This design was run with a modified .lib file in place of the original IHP SG13G2 PDK's. Gate delays, capacitances and power were changed (see the excerpt below), so these are not the results of the original IHP SG13G2. The PDK's .lef, .gds and wire RC files are unchanged.

**src/rtl/seq_detect_frame_ctrl.sv**
```systemverilog
// Frame controller for a serial "1101" detector: takes words over valid/ready, feeds them MSB-first
// through det_en/det_in, and tallies detector hits (saturating count, last hit bit index) per frame.
module seq_detect_frame_ctrl #(
    parameter int DATA_W = 8,
    parameter int LEN_W  = 8,
    parameter int CNT_W  = 8,
    localparam int POS_W = LEN_W + $clog2(DATA_W)
) (
    input  logic              clk,
    input  logic              rst_n,
    input  logic              start,
    input  logic              abort,
    input  logic [LEN_W-1:0]  frame_len,
    input  logic              s_valid,
    input  logic [DATA_W-1:0] s_data,
    output logic              s_ready,
    output logic              det_clr,
    output logic              det_en,
    output logic              det_in,
    input  logic              det_hit,
    output logic              busy,
    output logic              done,
    output logic [CNT_W-1:0]  hit_cnt,
    output logic              sat,
    output logic [POS_W-1:0]  last_hit_pos
);

    localparam int BL_W = (DATA_W > 1) ? $clog2(DATA_W) : 1;
    localparam logic [BL_W-1:0]  BITS_LAST = BL_W'(DATA_W - 1);
    localparam logic [CNT_W-1:0] CNT_MAX   = {CNT_W{1'b1}};

    typedef enum logic [2:0] {
        ST_IDLE  = 3'd0,
        ST_CLR   = 3'd1,
        ST_LOAD  = 3'd2,
        ST_SHIFT = 3'd3,
        ST_DONE  = 3'd4
    } state_t;

    state_t            state_r;
    logic [BL_W-1:0]   bits_left_r;
    logic [LEN_W-1:0]  words_left_r;
    logic [DATA_W-1:0] shreg_r;
    logic [POS_W-1:0]  bit_idx_r;
    logic              hit_s;
    logic [LEN_W-1:0]  words_dec_s;

    assign det_in      = shreg_r[DATA_W-1];
    assign hit_s       = det_en & det_hit;
    assign words_dec_s = words_left_r - LEN_W'(1);

    // Frame FSM; every output except det_in is a flop updated together with the state.
    always_ff @(posedge clk or negedge rst_n) begin
        if (!rst_n) begin
            state_r      <= ST_IDLE;
            bits_left_r  <= '0;
            words_left_r <= '0;
            shreg_r      <= '0;
            bit_idx_r    <= '0;
            s_ready      <= 1'b0;
            det_clr      <= 1'b0;
            det_en       <= 1'b0;
            busy         <= 1'b0;
            done         <= 1'b0;
            hit_cnt      <= '0;
            sat          <= 1'b0;
            last_hit_pos <= '0;
        end else begin
            det_clr <= 1'b0;
            done    <= 1'b0;
            if (abort && (state_r != ST_IDLE)) begin
                // Drop the frame but leave the results of the bits already seen in place.
                state_r <= ST_IDLE;
                det_clr <= 1'b1;
                det_en  <= 1'b0;
                s_ready <= 1'b0;
                busy    <= 1'b0;
                shreg_r <= '0;
            end else begin
                case (state_r)
                    ST_IDLE: begin
                        if (start) begin
                            words_left_r <= frame_len;
                            hit_cnt      <= '0;
                            sat          <= 1'b0;
                            last_hit_pos <= '0;
                            bit_idx_r    <= '0;
                            busy         <= 1'b1;
                            if (frame_len == '0) begin
                                state_r <= ST_DONE;
                                done    <= 1'b1;
                            end else begin
                                state_r <= ST_CLR;
                                det_clr <= 1'b1;
                            end
                        end
                    end
                    ST_CLR: begin
                        state_r <= ST_LOAD;
                        s_ready <= 1'b1;
                    end
                    ST_LOAD: begin
                        if (s_valid) begin
                            shreg_r      <= s_data;
                            bits_left_r  <= BITS_LAST;
                            words_left_r <= words_dec_s;
                            state_r      <= ST_SHIFT;
                            det_en       <= 1'b1;
                            s_ready      <= (BITS_LAST == '0) && (words_dec_s != '0);
                        end
                    end
                    ST_SHIFT: begin
                        shreg_r   <= shreg_r << 1;
                        bit_idx_r <= bit_idx_r + POS_W'(1);
                        if (hit_s) begin
                            if (hit_cnt == CNT_MAX) begin
                                sat <= 1'b1;
                            end else begin
                                hit_cnt <= hit_cnt + CNT_W'(1);
                            end
                            last_hit_pos <= bit_idx_r;
                        end
                        if (bits_left_r != '0) begin
                            bits_left_r <= bits_left_r - BL_W'(1);
                            // Open the input one cycle early so the next word lands without a bubble.
                            s_ready     <= (bits_left_r == BL_W'(1)) && (words_left_r != '0);
                        end else if (words_left_r != '0) begin
                            if (s_valid) begin
                                shreg_r      <= s_data;
                                bits_left_r  <= BITS_LAST;
                                words_left_r <= words_dec_s;
                                s_ready      <= (BITS_LAST == '0) && (words_dec_s != '0);
                            end else begin
                                state_r <= ST_LOAD;
                                det_en  <= 1'b0;
                                s_ready <= 1'b1;
                            end
                        end else begin
                            state_r <= ST_DONE;
                            det_en  <= 1'b0;
                            s_ready <= 1'b0;
                            done    <= 1'b1;
                        end
                    end
                    ST_DONE: begin
                        state_r <= ST_IDLE;
                        busy    <= 1'b0;
                    end
                    default: begin
                        state_r <= ST_IDLE;
                        det_en  <= 1'b0;
                        s_ready <= 1'b0;
                        busy    <= 1'b0;
                    end
                endcase
            end
        end
    end

endmodule
```
**config.mk**
```make
export PLATFORM = ihp-sg13g2
export DESIGN_NAME = seq_detect_frame_ctrl
export DESIGN_NICKNAME = d
export VERILOG_FILES = /design/src/rtl/seq_detect_frame_ctrl.sv
export SDC_FILE = /design/constraint.sdc
export NUM_CORES = 1
export LEC_CHECK = 0
export ABC_CLOCK_PERIOD_IN_PS = 1400
export BUFFER_PORTS_ARGS = -buffer_cell sg13g2_buf_2
export CAP_MARGIN = 20
export CORE_MARGIN = 20
export CORE_UTILIZATION = 45
export CTS_CLUSTER_DIAMETER = 120
export DETAILED_ROUTE_END_ITERATION = 8
export LIB_FILES = /design/modified/sg13g2_stdcell_typ_1p20V_25C.lib
export PLACE_DENSITY = 0.66
export SLEW_MARGIN = 5
export SYNTH_ARGS = -nofsm -noshare
export SYNTH_HDL_FRONTEND = slang
export SYNTH_SLANG_ARGS = --single-unit
```
**constraint.sdc**
```tcl
create_clock -name clk -period 1.4 [get_ports clk]
set_input_delay 0.14 -clock clk [delete_from_list [all_inputs] [get_ports clk]]
set_output_delay 0.14 -clock clk [all_outputs]
set_load 0.05 [all_outputs]
```
**ihp-sg13g2_excerpts/config.mk**
```make
# Some lines of ihp-sg13g2/config.mk
# A value set with ?= is a default, which the design's own settings replace.
export DONT_USE_CELLS += \
sg13g2_lgcp_1 \
sg13g2_sighold \
sg13g2_slgcp_1 \
sg13g2_dfrbp_2
export MIN_ROUTING_LAYER    ?= Metal2
export MAX_ROUTING_LAYER    ?= Metal5
```
**ihp-sg13g2_excerpts/tech.lef**
```lef
# Some lines of ihp-sg13g2/lef/sg13g2_tech.lef
LAYER Metal2
  TYPE ROUTING ;
  DIRECTION VERTICAL ;
  PITCH 0.48 ;
  WIDTH 0.20 ;
END Metal2
LAYER Metal3
  TYPE ROUTING ;
  DIRECTION HORIZONTAL ;
  PITCH 0.42 ;
  WIDTH 0.20 ;
END Metal3
LAYER Metal4
  TYPE ROUTING ;
  DIRECTION VERTICAL ;
  PITCH 0.48 ;
  WIDTH 0.20 ;
END Metal4
LAYER Metal5
  TYPE ROUTING ;
  DIRECTION HORIZONTAL ;
  PITCH 0.42 ;
  WIDTH 0.20 ;
END Metal5
# Some lines of ihp-sg13g2/lef/sg13g2_stdcell.lef
SITE CoreSite
  CLASS CORE ;
  SIZE 0.48 BY 3.78 ;
END CoreSite
```
**ihp-sg13g2_excerpts/setRC.tcl**
```tcl
# Some lines of ihp-sg13g2/setRC.tcl
# kohm/um and pF/um, for estimates until the routed wires are extracted.
set_layer_rc -layer Metal2 -resistance 2.53519E-03 -capacitance 1.69121E-04
set_layer_rc -layer Metal3 -resistance 1.54329E-03 -capacitance 1.82832E-04
set_layer_rc -layer Metal4 -resistance 6.31424E-04 -capacitance 1.66454E-04
set_layer_rc -layer Metal5 -resistance 6.84051E-04 -capacitance 8.57431E-05
set_wire_rc -signal -resistance 2.07259E-03 -capacitance 1.73072E-04
set_wire_rc -clock -resistance 2.48603E-03 -capacitance 1.44812E-04
```
**ihp-sg13g2_excerpts/modified/cells.lib**
```liberty
/* modified .lib (not the original values) */
/* Excerpt of the modified library that the flow read. Cells: for some kinds of gate, the type with
   the most total area after synthesis of the first run. Some cells of the worst setup path after
   layout of the first run are included. Delay tables are given for some arcs of that path, cut to
   the rows and columns near its slews and loads. Of an arc's conditions, only those that set its
   delay on the path are kept. The other tables are samples, cut to their first index points. Other
   cells, attributes and tables are omitted. */
/* /design/modified/sg13g2_stdcell_typ_1p20V_25C.lib (modified) */
library (sg13g2_stdcell_typ_1p20V_25C) {
  delay_model : table_lookup;
  capacitive_load_unit (1,pf);
  leakage_power_unit : "1pW";
  time_unit : "1ns";
  voltage_unit : "1V";
  input_threshold_pct_fall : 50;
  input_threshold_pct_rise : 50;
  nom_voltage : 1.2;
  output_threshold_pct_fall : 50;
  output_threshold_pct_rise : 50;
  slew_lower_threshold_pct_fall : 20;
  slew_lower_threshold_pct_rise : 20;
  slew_upper_threshold_pct_fall : 80;
  slew_upper_threshold_pct_rise : 80;
  power_lut_template (POWER_7x7ds1) {
    variable_1 : input_transition_time;
    variable_2 : total_output_net_capacitance;
  }
  lu_table_template (TIMING_DELAY_7x7ds1) {
    variable_1 : input_net_transition;
    variable_2 : total_output_net_capacitance;
  }
  power_lut_template (passive_POWER_7x1ds1) {
    variable_1 : input_transition_time;
  }
  cell (sg13g2_a21o_1) {
    area : 12.7008;
    cell_leakage_power : 245.359;
    pin (X) {
      direction : "output";
      function : "((A1*A2)+B1)";
    }
    pin (A1) {
      direction : "input";
      capacitance : 0.0034785;
    }
    pin (A2) {
      direction : "input";
      capacitance : 0.0035934;
    }
    pin (B1) {
      direction : "input";
      capacitance : 0.00336849;
    }
  }
  cell (sg13g2_a221oi_1) {
    area : 14.5152;
    pin (Y) {
      direction : "output";
      function : "!((A1*A2)+(B1*B2)+C1)";
      timing () {
        related_pin : "B1";
        timing_sense : negative_unate;
        timing_type : combinational;
        when : "(A1 * !A2 * B2 * !C1)";
        cell_rise (TIMING_DELAY_7x7ds1) {
          index_1 ("0.0186, 0.0966");
          index_2 ("0.001, 0.0234");
          values ( \
            "0.0868464, 0.269571", \
            "0.111116, 0.296615" \
          );
        }
      }
    }
    pin (A1) {
      direction : "input";
      capacitance : 0.00379718;
    }
    pin (A2) {
      direction : "input";
      capacitance : 0.00384316;
    }
    pin (B1) {
      direction : "input";
      capacitance : 0.0037434;
    }
    pin (B2) {
      direction : "input";
      capacitance : 0.00386636;
    }
    pin (C1) {
      direction : "input";
      capacitance : 0.00365555;
    }
  }
  cell (sg13g2_and2_1) {
    area : 9.072;
    cell_leakage_power : 115.592;
    pin (X) {
      direction : "output";
      function : "(A*B)";
      timing () {
        related_pin : "A";
        timing_sense : positive_unate;
        timing_type : combinational;
        cell_rise (TIMING_DELAY_7x7ds1) {
          index_1 ("0.0186, 0.0966, 0.174");
          index_2 ("0.001, 0.0234, 0.039");
          values ( \
            "0.0696124, 0.141836, 0.187724", \
            "0.103412, 0.176657, 0.222466", \
            "0.125592, 0.199705, 0.24575" \
          );
        }
      }
    }
    pin (A) {
      direction : "input";
      capacitance : 0.00277139;
    }
    pin (B) {
      direction : "input";
      capacitance : 0.00276437;
    }
  }
  cell (sg13g2_buf_1) {
    area : 7.2576;
    cell_leakage_power : 168.785;
    pin (X) {
      direction : "output";
      function : "A";
      timing () {
        related_pin : "A";
        timing_sense : positive_unate;
        timing_type : combinational;
        cell_rise (TIMING_DELAY_7x7ds1) {
          index_1 ("0.0186, 0.0966, 0.174, 0.3294");
          index_2 ("0.0234, 0.039");
          values ( \
            "0.0714953, 0.0985124", \
            "0.0925214, 0.119582", \
            "0.105883, 0.132893", \
            "0.125676, 0.152635" \
          );
        }
      }
    }
    pin (A) {
      direction : "input";
      capacitance : 0.00264817;
    }
  }
  cell (sg13g2_dfrbpq_1) {
    area : 48.9888;
    cell_leakage_power : 541.147;
    pin (Q) {
      direction : "output";
      function : "IQ";
      timing () {
        related_pin : "CLK";
        timing_sense : non_unate;
        timing_type : rising_edge;
        cell_fall (TIMING_DELAY_7x7ds1) {
          index_1 ("0.0186, 0.0966");
          index_2 ("0.039, 0.0648, 0.108");
          values ( \
            "0.22667, 0.279799, 0.368701", \
            "0.261891, 0.314992, 0.403754" \
          );
        }
      }
    }
    pin (CLK) {
      direction : "input";
      capacitance : 0.00279738;
      internal_power () {
        rise_power (passive_POWER_7x1ds1) {
          index_1 ("0.0186, 0.0966");
          values ( \
            "0.0145818, 0.0140719" \
          );
        }
      }
    }
    pin (D) {
      direction : "input";
      capacitance : 0.00143382;
    }
    pin (RESET_B) {
      direction : "input";
      capacitance : 0.00513753;
    }
    ff (IQ,IQN) {
      clear : "RESET_B'";
      clocked_on : "CLK";
      next_state : "D";
    }
  }
  cell (sg13g2_inv_1) {
    area : 5.4432;
    cell_leakage_power : 46.6224;
    pin (Y) {
      direction : "output";
      function : "!(A)";
      timing () {
        related_pin : "A";
        timing_sense : negative_unate;
        timing_type : combinational;
        cell_rise (TIMING_DELAY_7x7ds1) {
          index_1 ("0.0186, 0.0966, 0.174");
          index_2 ("0.001, 0.0234, 0.039");
          values ( \
            "0.0226212, 0.0933866, 0.140951", \
            "0.0438167, 0.140117, 0.189576", \
            "0.0544052, 0.177133, 0.232361" \
          );
        }
      }
    }
    pin (A) {
      direction : "input";
      capacitance : 0.00367034;
    }
  }
  cell (sg13g2_mux2_1) {
    area : 18.144;
    cell_leakage_power : 221.705;
    pin (X) {
      direction : "output";
      function : "(!S*A0)+(S*A1)";
      timing () {
        related_pin : "A0";
        timing_sense : positive_unate;
        timing_type : combinational;
        cell_rise (TIMING_DELAY_7x7ds1) {
          index_1 ("0.0186, 0.0966");
          index_2 ("0.001, 0.0234");
          values ( \
            "0.0839835, 0.159055", \
            "0.121735, 0.19716" \
          );
        }
      }
      internal_power () {
        related_pin : "S";
        rise_power (POWER_7x7ds1) {
          index_1 ("0.0186, 0.0966");
          index_2 ("0.001, 0.0234, 0.039");
          values ( \
            "0.0132521, 0.0138078, 0.0138479", \
            "0.0131187, 0.0136462, 0.0137315" \
          );
        }
      }
    }
    pin (A0) {
      direction : "input";
      capacitance : 0.00294738;
    }
    pin (A1) {
      direction : "input";
      capacitance : 0.00305769;
    }
    pin (S) {
      direction : "input";
      capacitance : 0.00535333;
    }
  }
  cell (sg13g2_nand2_1) {
    area : 7.2576;
    cell_leakage_power : 103.182;
    pin (Y) {
      direction : "output";
      function : "!(A*B)";
      timing () {
        related_pin : "A";
        timing_sense : negative_unate;
        timing_type : combinational;
        cell_rise (TIMING_DELAY_7x7ds1) {
          index_1 ("0.0186, 0.0966");
          index_2 ("0.001, 0.0234, 0.039");
          values ( \
            "0.0165841, 0.063408, 0.0949701", \
            "0.0319051, 0.0945445, 0.127232" \
          );
        }
      }
    }
    pin (A) {
      direction : "input";
      capacitance : 0.00256848;
    }
    pin (B) {
      direction : "input";
      capacitance : 0.00265053;
    }
  }
  cell (sg13g2_nor2_1) {
    area : 7.2576;
    cell_leakage_power : 81.265;
    pin (Y) {
      direction : "output";
      function : "!(A+B)";
    }
    pin (A) {
      direction : "input";
      capacitance : 0.00398329;
    }
    pin (B) {
      direction : "input";
      capacitance : 0.00382397;
    }
  }
  cell (sg13g2_nor3_1) {
    area : 9.072;
    pin (Y) {
      direction : "output";
      function : "!(A+B+C)";
      timing () {
        related_pin : "B";
        timing_sense : negative_unate;
        timing_type : combinational;
        cell_rise (TIMING_DELAY_7x7ds1) {
          index_1 ("0.0966, 0.174");
          index_2 ("0.001, 0.0234");
          values ( \
            "0.105166, 0.325794", \
            "0.122541, 0.354395" \
          );
        }
      }
    }
    pin (A) {
      direction : "input";
      capacitance : 0.00394438;
    }
    pin (B) {
      direction : "input";
      capacitance : 0.00395916;
    }
    pin (C) {
      direction : "input";
      capacitance : 0.00379738;
    }
  }
  cell (sg13g2_o21ai_1) {
    area : 9.072;
    cell_leakage_power : 148.169;
    pin (Y) {
      direction : "output";
      function : "!((A1+A2)*B1)";
      timing () {
        related_pin : "B1";
        timing_sense : negative_unate;
        timing_type : combinational;
        when : "(!A1 * A2)";
        cell_fall (TIMING_DELAY_7x7ds1) {
          index_1 ("0.0186, 0.0966, 0.174, 0.3294");
          index_2 ("0.001, 0.0234");
          values ( \
            "0.0201515, 0.0827779", \
            "0.0338703, 0.108837", \
            "0.0411553, 0.131114", \
            "0.0504758, 0.165466" \
          );
        }
      }
      internal_power () {
        related_pin : "B1";
        rise_power (POWER_7x7ds1) {
          index_1 ("0.0186, 0.0966, 0.174");
          index_2 ("0.001, 0.0234, 0.039");
          values ( \
            "0.00255469, 0.00332939, 0.00331789", \
            "0.00232333, 0.00297335, 0.00303214", \
            "0.00254701, 0.00275514, 0.00296083" \
          );
        }
      }
    }
    pin (A1) {
      direction : "input";
      capacitance : 0.00333783;
    }
    pin (A2) {
      direction : "input";
      capacitance : 0.00330719;
    }
    pin (B1) {
      direction : "input";
      capacitance : 0.00317753;
    }
  }
  cell (sg13g2_or2_1) {
    area : 9.072;
    cell_leakage_power : 133.278;
    pin (X) {
      direction : "output";
      function : "(A+B)";
      timing () {
        related_pin : "A";
        timing_sense : positive_unate;
        timing_type : combinational;
        cell_rise (TIMING_DELAY_7x7ds1) {
          index_1 ("0.0186, 0.0966");
          index_2 ("0.001, 0.0234");
          values ( \
            "0.0411477, 0.0893089", \
            "0.0682772, 0.11682" \
          );
        }
      }
    }
    pin (A) {
      direction : "input";
      capacitance : 0.00209844;
    }
    pin (B) {
      direction : "input";
      capacitance : 0.00195255;
    }
  }
  cell (sg13g2_xnor2_1) {
    area : 14.5152;
    cell_leakage_power : 151.918;
    pin (Y) {
      direction : "output";
      function : "!(A^B)";
      timing () {
        related_pin : "A";
        timing_sense : non_unate;
        timing_type : combinational;
        cell_rise (TIMING_DELAY_7x7ds1) {
          index_1 ("0.0186, 0.0966");
          index_2 ("0.001, 0.0234");
          values ( \
            "0.0451488, 0.154724", \
            "0.0680084, 0.181424" \
          );
        }
      }
    }
    pin (A) {
      direction : "input";
      capacitance : 0.00494718;
    }
    pin (B) {
      direction : "input";
      capacitance : 0.00447771;
    }
  }
}
```
Results with the modified .lib:
The excerpt's cells in the synthesized netlist of the first run.
Instances and area: dfrbpq_1 (count 58, total area 2841.4 um^2); o21ai_1 (count 44, total area 399.2 um^2); mux2_1 (count 20, total area 362.9 um^2); and2_1 (count 26, total area 235.9 um^2); a21o_1 (count 18, total area 228.6 um^2); nor2_1 (count 28, total area 203.2 um^2); nand2_1 (count 21, total area 152.4 um^2); buf_1 (count 13, total area 94.3 um^2); nor3_1 (count 10, total area 90.7 um^2); inv_1 (count 12, total area 65.3 um^2); or2_1 (count 7, total area 63.5 um^2); a221oi_1 (count 2, total area 29.0 um^2); xnor2_1 (count 2, total area 29.0 um^2); other types (20) (count 92, total area 1003.0 um^2); total (count 353, total area 5798.4 um^2).

Slew, load and delay along the final worst setup path of the first run. Extracted parasitics: loads include the wires, and delays are computed at the effective capacitance, not at the whole load.

Kind: flip-flop to flip-flop. Launch clock arrival: 0.2031 ns.

Arc by arc: dfrbpq_1 (arc CLK->Q, edge in and out rise->fall, input wire delay 0.0000 ns, input slew 0.0184 ns, fanout 8, load 0.0413 pF, arc delay 0.2307 ns); nor3_1 (arc B->Y, edge in and out fall->rise, input wire delay 0.0010 ns, input slew 0.1223 ns, fanout 3, load 0.0184 pF, arc delay 0.2848 ns); o21ai_1 (arc B1->Y, edge in and out rise->fall, input wire delay 0.0002 ns, input slew 0.2855 ns, fanout 1, load 0.0075 pF, arc delay 0.0792 ns); a221oi_1 (arc B1->Y, edge in and out fall->rise, input wire delay 0.0001 ns, input slew 0.0626 ns, fanout 1, load 0.0048 pF, arc delay 0.1317 ns); buf_1 (arc A->X, edge in and out rise->rise, input wire delay 0.0000 ns, input slew 0.1168 ns, fanout 7, load 0.0340 pF, arc delay 0.1142 ns); buf_1 (arc A->X, edge in and out rise->rise, input wire delay 0.0003 ns, input slew 0.0897 ns, fanout 7, load 0.0349 pF, arc delay 0.1104 ns); o21ai_1 (arc B1->Y, edge in and out rise->fall, input wire delay 0.0004 ns, input slew 0.0918 ns, fanout 1, load 0.0054 pF, arc delay 0.0475 ns); a22oi_1 (arc B1->Y, edge in and out fall->rise, input wire delay 0.0001 ns, input slew 0.0357 ns, fanout 1, load 0.0024 pF, arc delay 0.0654 ns).

Data arrival time: 1.2691 ns. Data required time: 1.4901 ns. Slack: 0.2210 ns.

Results with the modified .lib:
==> results of run 1 <==
[area by class of cell]
class / count / area (µm²)
Fill cell: 700 / 5648
Sequential cell: 58 / 2841
Multi-Input combinational cell: 263 / 2714
Timing Repair Buffer: 85 / 702.2
Clock buffer: 23 / 446.3
Inverter: 12 / 65.32
[routing by layer]
layer	share of wire	routed length, µm	vias up	global-route usage
Metal1	-	-	1470	-
Metal5	0	0	-	0
Metal4	0.025	265	0	0.001748
Metal3	0.46	4907	55	0.1028
Metal2	0.52	5608	1220	0.1606
[Yosys cell counts]
cell type,instances,share of area
a21oi_2,2,0.0050
or4_1,2,0.0050
nor4_2,1,0.0038
buf_2,5,0.0078
and4_1,2,0.0050
nor4_1,6,0.011
nor2_1,28,0.035
nand3_1,16,0.025
a22oi_1,10,0.019
and3_1,4,0.0088
a21oi_1,19,0.030
or3_1,1,0.0022
nor2b_2,1,0.0022
o21ai_1,44,0.069
nor2b_1,3,0.0047
inv_1,12,0.011
nand2_1,21,0.026
xnor2_1,2,0.0050
a221oi_1,2,0.0050
or2_1,7,0.011
buf_1,13,0.016
dfrbpq_1,58,0.49
nor3_2,5,0.014
and2_1,26,0.041
nand4_1,4,0.0075
nor3_1,10,0.016
buf_8,1,0.0041
nand3b_1,2,0.0044
nand2b_1,6,0.0094
a21o_1,18,0.039
nor2_2,1,0.0019
buf_4,1,0.0025
mux2_1,20,0.063
[state kept, by name (all words and copies together), names as in the netlist]
| name | flops |
|---|---|
| done | 1 |
| shreg_r | 8 |
| hit_cnt | 8 |
| det_clr | 1 |
| bit_idx_r | 11 |
| busy | 1 |
| sat | 1 |
| state_r | 3 |
| words_left_r | 8 |
| bits_left_r | 3 |
| last_hit_pos | 11 |
| s_ready | 1 |
| det_en | 1 |
[final timing paths]
kind	start	to	slack (ns)	depth (start not counted)
min	s_data[0]	shreg_r[0]	0.05	3
min reg2reg	shreg_r[0]	shreg_r[0]	0.24	2
max in group asynchronous	rst_n	bit_idx_r[3]	0.97	3
min in group asynchronous	rst_n	words_left_r[7]	0.11	1
max reg2reg	bits_left_r[2]	words_left_r[3]	0.22	7
max	bits_left_r[2]	words_left_r[3]	0.22	7
[layout by cell type (no fill, tap or decap), types with 3 or more instances in the layout]
| cell | instances |
|---|---|
| dfrbpq_1 | 58 |
| buf_2 | 53 |
| o21ai_1 | 44 |
| buf_1 | 38 |
| nor2_1 | 28 |
| and2_1 | 26 |
| nand2_1 | 21 |
| mux2_1 | 20 |
| a21oi_1 | 19 |
| a21o_1 | 18 |
| nand3_1 | 16 |
| buf_8 | 16 |
| inv_1 | 12 |
| a22oi_1 | 10 |
| nor3_1 | 10 |
| or2_1 | 7 |
| nor4_1 | 6 |
| nand2b_1 | 6 |
| nor3_2 | 5 |
| nand4_1 | 4 |
| and3_1 | 4 |
| nor2b_1 | 3 |
[logic make-up after synthesis]
family                 synth area share
AND/OR/NAND/NOR                  0.2337
XOR/XNOR                       0.005007
flip-flops                       0.4900
multiplexers                    0.06258
AO/OA/AOI/OAI                    0.1667
buffers and inverters           0.04193
[worst register-to-register path, stage delays in order (launching register included)]
cell,delay [ns]
dfrbpq_1,0.23
nor3_1,0.29
o21ai_1,0.08
a221oi_1,0.13
buf_1,0.11
buf_1,0.11
o21ai_1,0.05
a22oi_1,0.07
[per-stage QoR]
step / cells / worst slack (ns) / power (mW) / utilization
floorplan: 353 / 0.3462 / 5.270 / -
global placement: 418 / 0.2522 / 5.671 / 0.5092
detailed placement: 418 / 0.2262 / 5.699 / 0.5092
CTS: 441 / 0.2287 / 7.465 / 0.5451
global route: 441 / 0.1627 / 7.726 / 0.5451
finish: 441 / 0.2210 / 7.435 / 0.5451
[power by group through the flow]
stage               sequential, mW  combinational, mW  clock (mW)
floorplan                     4.00               1.27           0
global placement              3.93               1.75           0
detailed placement            3.93               1.77           0
CTS                           3.91               1.78        1.77
global route                  3.95               1.94        1.84
finish                        3.91               1.78        1.74
==> results_tabular.tex, run 1 <==
\begin{tabular}{lr}
\hline
Metric & Value \\
\hline
\multicolumn{2}{l}{\textbf{Status}} \\
\quad Outcome & finished with violations \\
\quad Violated checks & max-fanout violations \\
\multicolumn{2}{l}{\textbf{Power and ir drop}} \\
\quad Power per standard cell area & 1098 mW/mm² \\
\quad Sw Ratio & 0.2354 \\
\quad Part of the total power dissipated in combinational logic & 0.240 \\
\quad Lkg Pwr & 447.2 nW \\
\quad Worst VDD drop & 11.78 mV \\
\quad Clock network fraction of total power & 0.234 \\
\quad Share of power burned in registers & 0.526 \\
\quad Power dissipated by switching net loads & 1.750 mW \\
\quad Internal power component & 5.685 mW \\
\multicolumn{2}{l}{\textbf{STA}} \\
\quad Slew of the pin with the lowest slew margin & 0.2855 ns \\
\quad Max Fclk & 848.2 MHz \\
\quad Final Hold Fails & 0 \\
\quad Post-layout minimum cycle time & 1.179 ns \\
\quad Unrepaired setup endpoints after global routing & false \\
\quad Setup TNS & 0 ns \\
\quad Worst-case hold slack & 0.05420 ns \\
\quad Max-fanout violation count & 1 \\
\quad Final setup vio count & 0 \\
\quad Worst rel slew slack & 0.8861 \\
\quad Final Skew & 0.007804 ns \\
\quad Max Transition Viols Final & 0 \\
\quad Period utilisation layout & 0.8421 \\
\multicolumn{2}{l}{\textbf{Global route}} \\
\quad Wire length of the first global-routing pass & 17420 µm \\
\quad Overall routing resource usage & 0.06451 \\
\quad Vias in the first global route & 2838 \\
\quad Largest net degree at the start of global routing & 17 \\
\quad Congestion Overflow GR & 0 \\
\quad Initial antenna violation count & 0 \\
\multicolumn{2}{l}{\textbf{Place}} \\
\quad Final HPWL DP & 8134 µm \\
\quad Post-place instance area & 0.006323 mm² \\
\quad Port bufs & 47 \\
\quad Routability-driven placement congestion ratio & 0.5005 \\
\multicolumn{2}{l}{\textbf{Setup path}} \\
\quad Type of the worst setup path & register to register \\
\quad Worst Path Arrival & 1.27 ns \\
\quad Worst-path cell with the longest stage delay & nor3\_1 \\
\quad Worst EP required & 1.49 ns \\
\quad CP delay by family, top & compound AO/OA/AOI/OAI gates \\
\quad Chain of cells forming the critical path & nor3\_1 -> o21ai\_1 -> a221oi\_1 -> buf\_1 -> buf\_1 -> o21ai\_1 -> a22oi\_1 \\
\quad Endpoint kind of the worst setup timing path & register \\
\quad Worst Setup Start Kind & register \\
\quad Total buffers and inverters traversed by the critical path & 2 \\
\quad Worst-path fanout max & 8 \\
\quad Delay of the slowest cell on the worst path & 0.28 ns \\
\multicolumn{2}{l}{\textbf{Yosys}} \\
\quad Post-Synthesis Net Count & 375 \\
\quad Synthesis-stage register bit count & 58 \\
\quad Warnings, synthesis & 1 \\
\quad Count of cell types in the netlist & 33 \\
\quad Total standard cell area after synthesis & 0.005799 mm² \\
\quad Synthesized instance count & 353 \\
\quad Sequential cell area fraction in the yosys report & 0.4900 \\
\quad Per-instance average area after synthesis & 16.43 µm² \\
\multicolumn{2}{l}{\textbf{Drt}} \\
\quad Number of DRC violations after detailed-routing iteration 0 & 137 \\
\quad Initial DRT Pass Iterations & 4 \\
\quad Routed wire length & 10780 µm \\
\quad DRC viols & 0 \\
\quad Count of antenna-violating nets left after detailed routing & 0 \\
\quad Vias per cell & 6.224 \\
\quad Average wire length per cell after detail routing & 24.45 µm \\
\quad Total number of vias & 2745 \\
\multicolumn{2}{l}{\textbf{Clock network}} \\
\quad Skew-Pair Late Insertion Delay & 0.21 ns \\
\quad TritonCTS clock tree & built \\
\quad Root Buffer Master & buf\_4 \\
\quad H-tree Lvls & 4 \\
\quad TritonCTS Buffers & 17 \\
\quad Number of clock sinks & 58 \\
\quad Number of hold buffers added after CTS & 0 \\
\quad Post-CTS setup buffer count & 0 \\
\quad Post-cts repair resize count & 0 \\
\quad Clock-pin slew of the registers on the worst-case setup and hold paths & 0.02 ns \\
\quad Maximum count of clock buffers along a single path & 2 \\
\multicolumn{2}{l}{\textbf{Job}} \\
\quad Max-cap check violation count & 0 \\
\multicolumn{2}{l}{\textbf{Final layout}} \\
\quad Area growth, synth to finish & 16.74\% \\
\quad Post-route standard cell area excluding fillers & 0.006770 mm² \\
\quad Share of cells above drive strength 1 & 0.1814 \\
\quad Number of diodes & 0 \\
\quad Total number of nets in the final design & 459 \\
\multicolumn{2}{l}{\textbf{Hold path}} \\
\quad Hold WC Path Type & input port to register \\
\multicolumn{2}{l}{\textbf{Floorplanning}} \\
\quad Total core area & 0.01242 mm² \\
\quad Die Footprint & 0.02357 mm² \\
\quad Initial core utilization & 0.4670 \\
\quad Number of I/O pins & 48 \\
\quad Inserted tap cell count & 0 \\
\quad Total number of placement rows & 29 \\
\quad Floorplan die width & 153.5 µm \\
\quad Overall die height & 153.5 µm \\
\hline
\end{tabular}
No activity file was read; power rests on OpenSTA's default activity.
==> inputs of run 2 (changes only) <==
- ABC_CLOCK_PERIOD_IN_PS: 1400 -> 1100
- clock period: 1.4 -> 1.1 ns (I/O delays scaled with it)
Results with the modified .lib:
==> run 2 against run 1 <==
- wire length increased by 1.4%
- count of clock-buffer cells in the layout unchanged
- largest cell class unchanged
- the run still ends with max-fanout violations unresolved
- non-clock buffer count increased by 25
- clock skew down 0.0051 ns
- sequential share of layout area fell by 1.5 points
- power increased by 31%
- register-to-register slack worse by 0.14 ns
==> results_tabular.tex, run 2 (synthesis results as in run 1) <==
\begin{tabular}{lr}
\hline
Metric & Value \\
\hline
\multicolumn{2}{l}{\textbf{Place}} \\
\quad Setup WS pre-CTS & -0.01442 ns \\
\quad Routability-driven placement congestion ratio & 0.5011 \\
\quad Final HPWL DP & 8429 µm \\
\quad Port bufs & 47 \\
\quad Cell count after placement & 439 \\
\multicolumn{2}{l}{\textbf{Clock network}} \\
\quad TritonCTS Buffers & 17 \\
\quad Number of clock sinks & 58 \\
\quad Number of hold buffers added after CTS & 0 \\
\quad Clock-pin slew of the registers on the worst-case setup and hold paths & 0.02 ns \\
\quad H-tree Lvls & 4 \\
\quad Skew-Pair Late Insertion Delay & 0.21 ns \\
\quad Maximum count of clock buffers along a single path & 2 \\
\quad TritonCTS clock tree & built \\
\quad Root Buffer Master & buf\_4 \\
\multicolumn{2}{l}{\textbf{Global route}} \\
\quad Initial antenna violation count & 0 \\
\quad Overall routing resource usage & 0.06586 \\
\quad Vias in the first global route & 2865 \\
\quad Congestion Overflow GR & 0 \\
\quad Largest net degree at the start of global routing & 17 \\
\quad Wire length of the first global-routing pass & 17650 µm \\
\multicolumn{2}{l}{\textbf{STA}} \\
\quad Setup slack of the critical path after layout & 0.08074 ns \\
\quad Final setup vio count & 0 \\
\quad Worst rel slew slack & 0.9031 \\
\quad Final Hold Fails & 0 \\
\quad Unrepaired setup endpoints after global routing & false \\
\quad Max-fanout violation count & 1 \\
\quad Post-layout minimum cycle time & 1.019 ns \\
\quad Max Transition Viols Final & 0 \\
\quad Final Skew & 0.002736 ns \\
\quad Max Fclk & 981.1 MHz \\
\quad Slew of the pin with the lowest slew margin & 0.2429 ns \\
\quad Period utilisation layout & 0.9266 \\
\multicolumn{2}{l}{\textbf{Drt}} \\
\quad Average wire length per cell after detail routing & 23.46 µm \\
\quad Initial DRT Pass Iterations & 4 \\
\quad Sum of Metal4 wire segment lengths after detailed routing & 351 µm \\
\quad Vias per cell & 6.139 \\
\quad Routed wire length & 10930 µm \\
\quad Total number of vias & 2861 \\
\quad Metal3 WL & 4858 µm \\
\quad Count of antenna-violating nets left after detailed routing & 0 \\
\quad DRC viols & 0 \\
\quad Number of DRC violations after detailed-routing iteration 0 & 190 \\
\quad Metal2 routed wirelength after detailed routing & 5719 µm \\
\multicolumn{2}{l}{\textbf{Setup path}} \\
\quad Type of the worst setup path & register to register \\
\quad Worst Setup Start Kind & register \\
\quad CP delay by family, top & simple AND/OR/NAND/NOR gates \\
\quad Reg-to-reg critical path endpoint & hit\_cnt[1] \\
\quad Register-to-Register Setup Slack & 0.08 ns \\
\quad Worst Path Arrival & 1.10 ns \\
\quad Endpoint kind of the worst setup timing path & register \\
\quad Chain of cells forming the critical path & nor3\_2 -> a22oi\_1 -> buf\_2 -> buf\_1 -> nor3\_1 -> nand4\_1 -> o21ai\_1 \\
\quad Worst-path cell with the longest stage delay & dfrbpq\_2 \\
\quad Worst EP required & 1.19 ns \\
\quad Worst R2R Path Depth & 7 \\
\quad Startpoint of the worst register-to-register path & state\_r[0] \\
\quad Delay of the slowest cell on the worst path & 0.19 ns \\
\quad Total buffers and inverters traversed by the critical path & 2 \\
\quad Worst-path fanout max & 7 \\
\multicolumn{2}{l}{\textbf{Power and ir drop}} \\
\quad Power per standard cell area & 1390 mW/mm² \\
\quad Worst VDD drop & 16.74 mV \\
\quad Lkg Pwr & 431.9 nW \\
\multicolumn{2}{l}{\textbf{Final layout}} \\
\quad Number of diodes & 0 \\
\quad Area used by sequential logic in the layout & 0.002843 mm² \\
\quad Area of combinational cells with multiple inputs & 0.002732 mm² \\
\quad Most used cells in the layout excluding fill and tap cells & buf\_2 (66), dfrbpq\_1 (57), buf\_1 (47) \\
\quad Final design utilization & 0.5650 \\
\quad Area growth, synth to finish & 20.99\% \\
\quad Share of cells above drive strength 1 & 0.2146 \\
\quad Final cell count without fillers & 466 \\
\quad Largest regs & bit\_idx\_r (11), last\_hit\_pos (11) \\
\quad Total number of nets in the final design & 484 \\
\quad Layout filler cell count & 686 \\
\quad Commonest non-fill, non-tap cell in the layout & buf\_2 \\
\multicolumn{2}{l}{\textbf{Floorplanning}} \\
\quad Total core area & 0.01242 mm² \\
\quad Initial core utilization & 0.4670 \\
\quad Number of I/O pins & 48 \\
\quad Overall die height & 153.5 µm \\
\quad Total number of placement rows & 29 \\
\quad Floorplan die width & 153.5 µm \\
\quad Inserted tap cell count & 0 \\
\quad Die Footprint & 0.02357 mm² \\
\multicolumn{2}{l}{\textbf{Hold path}} \\
\quad Hold wc startpoint & s\_data[0] \\
\quad Hold WC Path Type & input port to register \\
\quad Number of instances on the worst hold path & 3 \\
\quad Worst Hold End & shreg\_r[0] \\
\multicolumn{2}{l}{\textbf{Job}} \\
\quad Max-cap check violation count & 0 \\
\multicolumn{2}{l}{\textbf{Status}} \\
\quad Outcome & finished with violations \\
\quad Violated checks & max-fanout violations \\
\hline
\end{tabular}
-- run 2: worst max path at each step --
stage / to / depth (start not counted) / slack (ns) / start
3_5_place_dp: shreg_r[6] / 5 / -0.01 / state_r[0]
3_3_place_gp: shreg_r[5] / 5 / 0.05 / state_r[0]
5_1_grt: last_hit_pos[3] / 7 / 0.01 / state_r[2]
2_1_floorplan: hit_cnt[6] / 5 / 0.05 / hit_cnt[0]
6_report: hit_cnt[1] / 7 / 0.08 / state_r[0]
4_1_cts: last_hit_pos[3] / 7 / 0.01 / state_r[0]
-- run 2: per-layer routing --
| layer | track usage | vias to the layer above | part of all wire |
|---|---|---|---|
| Metal5 | 0 | - | 0.00027 |
| Metal4 | 0 | 2 | 0.032 |
| Metal1 | - | 1519 | - |
| Metal3 | 0.1049 | 75 | 0.44 |
| Metal2 | 0.1658 | 1265 | 0.52 |
-- run 2: tightest hold or removal path: stages --
cell and delay (ns):
buf_2 0.03, nand2_1 0.02, o21ai_1 0.03
-- run 2: timing repair --
item / 4_1_cts / 5_1_grt
cloned: 0 / 0
setup buffers: 1 / 3
endpoints found under the setup margin: 7 / 24
resized for setup: 0 / 6
pin swaps: 1 / 1
-- run 2: where the power goes --
group	switching [mW]	internal (mW)	total, mW
combinational	1.42	1.24	2.66
sequential	0.216	4.66	4.87
clock	0.657	1.56	2.21
total	2.29	7.46	9.75
-- run 2: area by class of cell --
cell class / instances / share of cell area
clock buffer: 23 / 0.06362
inverter: 12 / 0.009310
multi-input combinational: 263 / 0.3894
sequential: 58 / 0.4052
timing repair buffer: 110 / 0.1324
-- run 2: per-stage QoR --
step	instance area (µm²)	power [mW]	hold slack (ns)	TNS, ns
after floorplan	5799	6.708	0.1882	0
after global placement	6508	7.409	0.2270	0
after detailed placement	6508	7.467	0.2289	-0.05274
after CTS	6969	9.735	0.01064	0
after global routing	7016	10.14	0.01514	0
final	7016	9.750	0.02008	0
==> inputs of run 3 (changes only) <==
- REMOVE_ABC_BUFFERS: not set -> 1
Results with the modified .lib:
==> run 3 against run 2 <==
- the flow still finishes with violations (max-fanout violations)
- hold slack improved by 0.0064 ns
- first-iteration DRC count shrank 30%
- sequential cell count unchanged
- clock skew about the same
- sequential share of layout area increased by 0.15 points
- clock power hardly changed
- via count is 0.14% higher
- highest routed layer is now Metal4
==> results_tabular.tex, run 3 (synthesis results as in run 1) <==
\begin{tabular}{lr}
\hline
Metric & Value \\
\hline
\multicolumn{2}{l}{\textbf{Power and ir drop}} \\
\quad Power per standard cell area & 1382 mW/mm² \\
\quad Lkg Pwr & 431.9 nW \\
\quad Worst VDD drop & 19.18 mV \\
\quad Post-layout total power & 9.664 mW \\
\multicolumn{2}{l}{\textbf{Drt}} \\
\quad Sum of Metal4 wire segment lengths after detailed routing & 354 µm \\
\quad Metal2 routed wirelength after detailed routing & 5662 µm \\
\quad Metal3 WL & 4839 µm \\
\quad Total number of vias & 2865 \\
\quad DRC viols & 0 \\
\quad Initial DRT Pass Iterations & 4 \\
\quad Routed wire length & 10860 µm \\
\quad Average wire length per cell after detail routing & 23.30 µm \\
\quad Vias per cell & 6.148 \\
\quad Number of DRC violations after detailed-routing iteration 0 & 133 \\
\quad Count of antenna-violating nets left after detailed routing & 0 \\
\multicolumn{2}{l}{\textbf{Clock network}} \\
\quad Maximum count of clock buffers along a single path & 2 \\
\quad Number of hold buffers added after CTS & 0 \\
\quad Root Buffer Master & buf\_4 \\
\quad TritonCTS clock tree & built \\
\quad TritonCTS Buffers & 17 \\
\quad H-tree Lvls & 4 \\
\quad Skew-Pair Late Insertion Delay & 0.20 ns \\
\quad Number of clock sinks & 58 \\
\quad Clock-pin slew of the registers on the worst-case setup and hold paths & 0.02 ns \\
\multicolumn{2}{l}{\textbf{STA}} \\
\quad Worst rel slew slack & 0.9150 \\
\quad Final setup vio count & 0 \\
\quad Max-fanout violation count & 1 \\
\quad Unrepaired setup endpoints after global routing & false \\
\quad Setup TNS & 0 ns \\
\quad Final Skew & 0.002245 ns \\
\quad Max Fclk & 965.2 MHz \\
\quad Final Hold Fails & 0 \\
\quad Post-layout minimum cycle time & 1.036 ns \\
\quad Max Transition Viols Final & 0 \\
\quad Slew of the pin with the lowest slew margin & 0.2132 ns \\
\quad Worst-case hold slack & 0.02644 ns \\
\quad Period utilisation layout & 0.9418 \\
\multicolumn{2}{l}{\textbf{Setup path}} \\
\quad Type of the worst setup path & register to register \\
\quad Worst setup path startpoint & words\_left\_r[3] \\
\quad Worst EP required & 1.20 ns \\
\quad Worst Path Arrival & 1.13 ns \\
\quad Reg-to-reg critical path endpoint & shreg\_r[1] \\
\quad Worst Setup Start Kind & register \\
\quad Endpoint kind of the worst setup timing path & register \\
\quad Startpoint of the worst register-to-register path & words\_left\_r[3] \\
\quad Register-to-Register Setup Slack & 0.06 ns \\
\quad Worst R2R Path Depth & 6 \\
\quad Worst-path fanout max & 8 \\
\multicolumn{2}{l}{\textbf{Global route}} \\
\quad Initial antenna violation count & 0 \\
\quad Wire length of the first global-routing pass & 17390 µm \\
\quad Congestion Overflow GR & 0 \\
\quad Vias in the first global route & 2894 \\
\quad Largest net degree at the start of global routing & 17 \\
\quad Overall routing resource usage & 0.06388 \\
\multicolumn{2}{l}{\textbf{Floorplanning}} \\
\quad Number of I/O pins & 48 \\
\quad Inserted tap cell count & 0 \\
\quad Total core area & 0.01242 mm² \\
\quad Die Footprint & 0.02357 mm² \\
\quad Total number of placement rows & 29 \\
\quad Initial core utilization & 0.4670 \\
\quad Floorplan die width & 153.5 µm \\
\quad Overall die height & 153.5 µm \\
\multicolumn{2}{l}{\textbf{Final layout}} \\
\quad Share of cells above drive strength 1 & 0.1996 \\
\quad Number of diodes & 0 \\
\quad Area growth, synth to finish & 20.56\% \\
\quad Layout filler cell count & 696 \\
\quad Total number of nets in the final design & 484 \\
\quad Final cell count without fillers & 466 \\
\quad Most used cells in the layout excluding fill and tap cells & buf\_2 (62), dfrbpq\_1 (57), buf\_1 (53) \\
\quad Post-route standard cell area excluding fillers & 0.006991 mm² \\
\quad Largest regs & bit\_idx\_r (11), last\_hit\_pos (11) \\
\quad Commonest non-fill, non-tap cell in the layout & buf\_2 \\
\multicolumn{2}{l}{\textbf{Place}} \\
\quad Routability-driven placement congestion ratio & 0.5216 \\
\quad Post-place instance area & 0.006492 mm² \\
\quad Final HPWL DP & 8401 µm \\
\quad Port bufs & 47 \\
\quad Cell count after placement & 439 \\
\multicolumn{2}{l}{\textbf{Status}} \\
\quad Outcome & finished with violations \\
\quad Violated checks & max-fanout violations \\
\multicolumn{2}{l}{\textbf{Hold path}} \\
\quad Number of instances on the worst hold path & 3 \\
\quad Hold WC Path Type & input port to register \\
\quad Worst Hold End & shreg\_r[0] \\
\quad Hold wc startpoint & s\_data[0] \\
\multicolumn{2}{l}{\textbf{Job}} \\
\quad Max-cap check violation count & 0 \\
\hline
\end{tabular}
[run 3: critical path: stages, from the launching register on]
cell and delay (ns):
dfrbpq_1 0.20, or4_1 0.18, or2_1 0.12, a21oi_2 0.06, buf_4 0.08, mux2_1 0.18, a21o_1 0.11
[run 3: how the worst max path moves through the flow]
stage                        to  slack, ns  depth (start not counted)
4_1_cts         last_hit_pos[8]       0.02                          6
3_3_place_gp    last_hit_pos[4]       0.03                          5
6_report             shreg_r[1]       0.06                          6
3_5_place_dp    last_hit_pos[8]      -0.03                          5
5_1_grt         words_left_r[6]     0.0003                          8
2_1_floorplan  last_hit_pos[10]      -0.66                          4
[run 3: layout make-up]
cell class	count	area [µm²]	area share
inverter	12	65.32	0.009343
sequential	58	2843	0.4067
multi-input combinational	263	2729	0.3903
timing repair buffer	110	907.2	0.1298
clock buffer	23	446.3	0.06385
[run 3: report_power, final]
part           switching, mW  internal (mW)  total, mW
clock network          0.633           1.55       2.19
logic                   1.40           1.20       2.59
registers              0.224           4.66       4.88
[run 3: per-stage QoR]
step | utilization | setup WS, ns
finish | 0.5630 | 0.06398
global route | 0.5630 | 0.0003176
CTS | 0.5595 | 0.01637
detailed placement | 0.5228 | -0.03024
global placement | 0.5228 | 0.02504
floorplan | - | -0.6644
[run 3: what timing repair did]
action,4_1_cts,5_1_grt
pin swaps,1,7
resized for setup,0,6
endpoints found under the setup margin,7,24
setup buffers,1,3
[run 3: metal layers]
layer,global-route usage,part of all wire,vias up
Metal4,0.001165,0.033,0
Metal2,0.1577,0.52,1289
Metal5,0,0,-
Metal1,-,-,1513
Metal3,0.1032,0.45,63
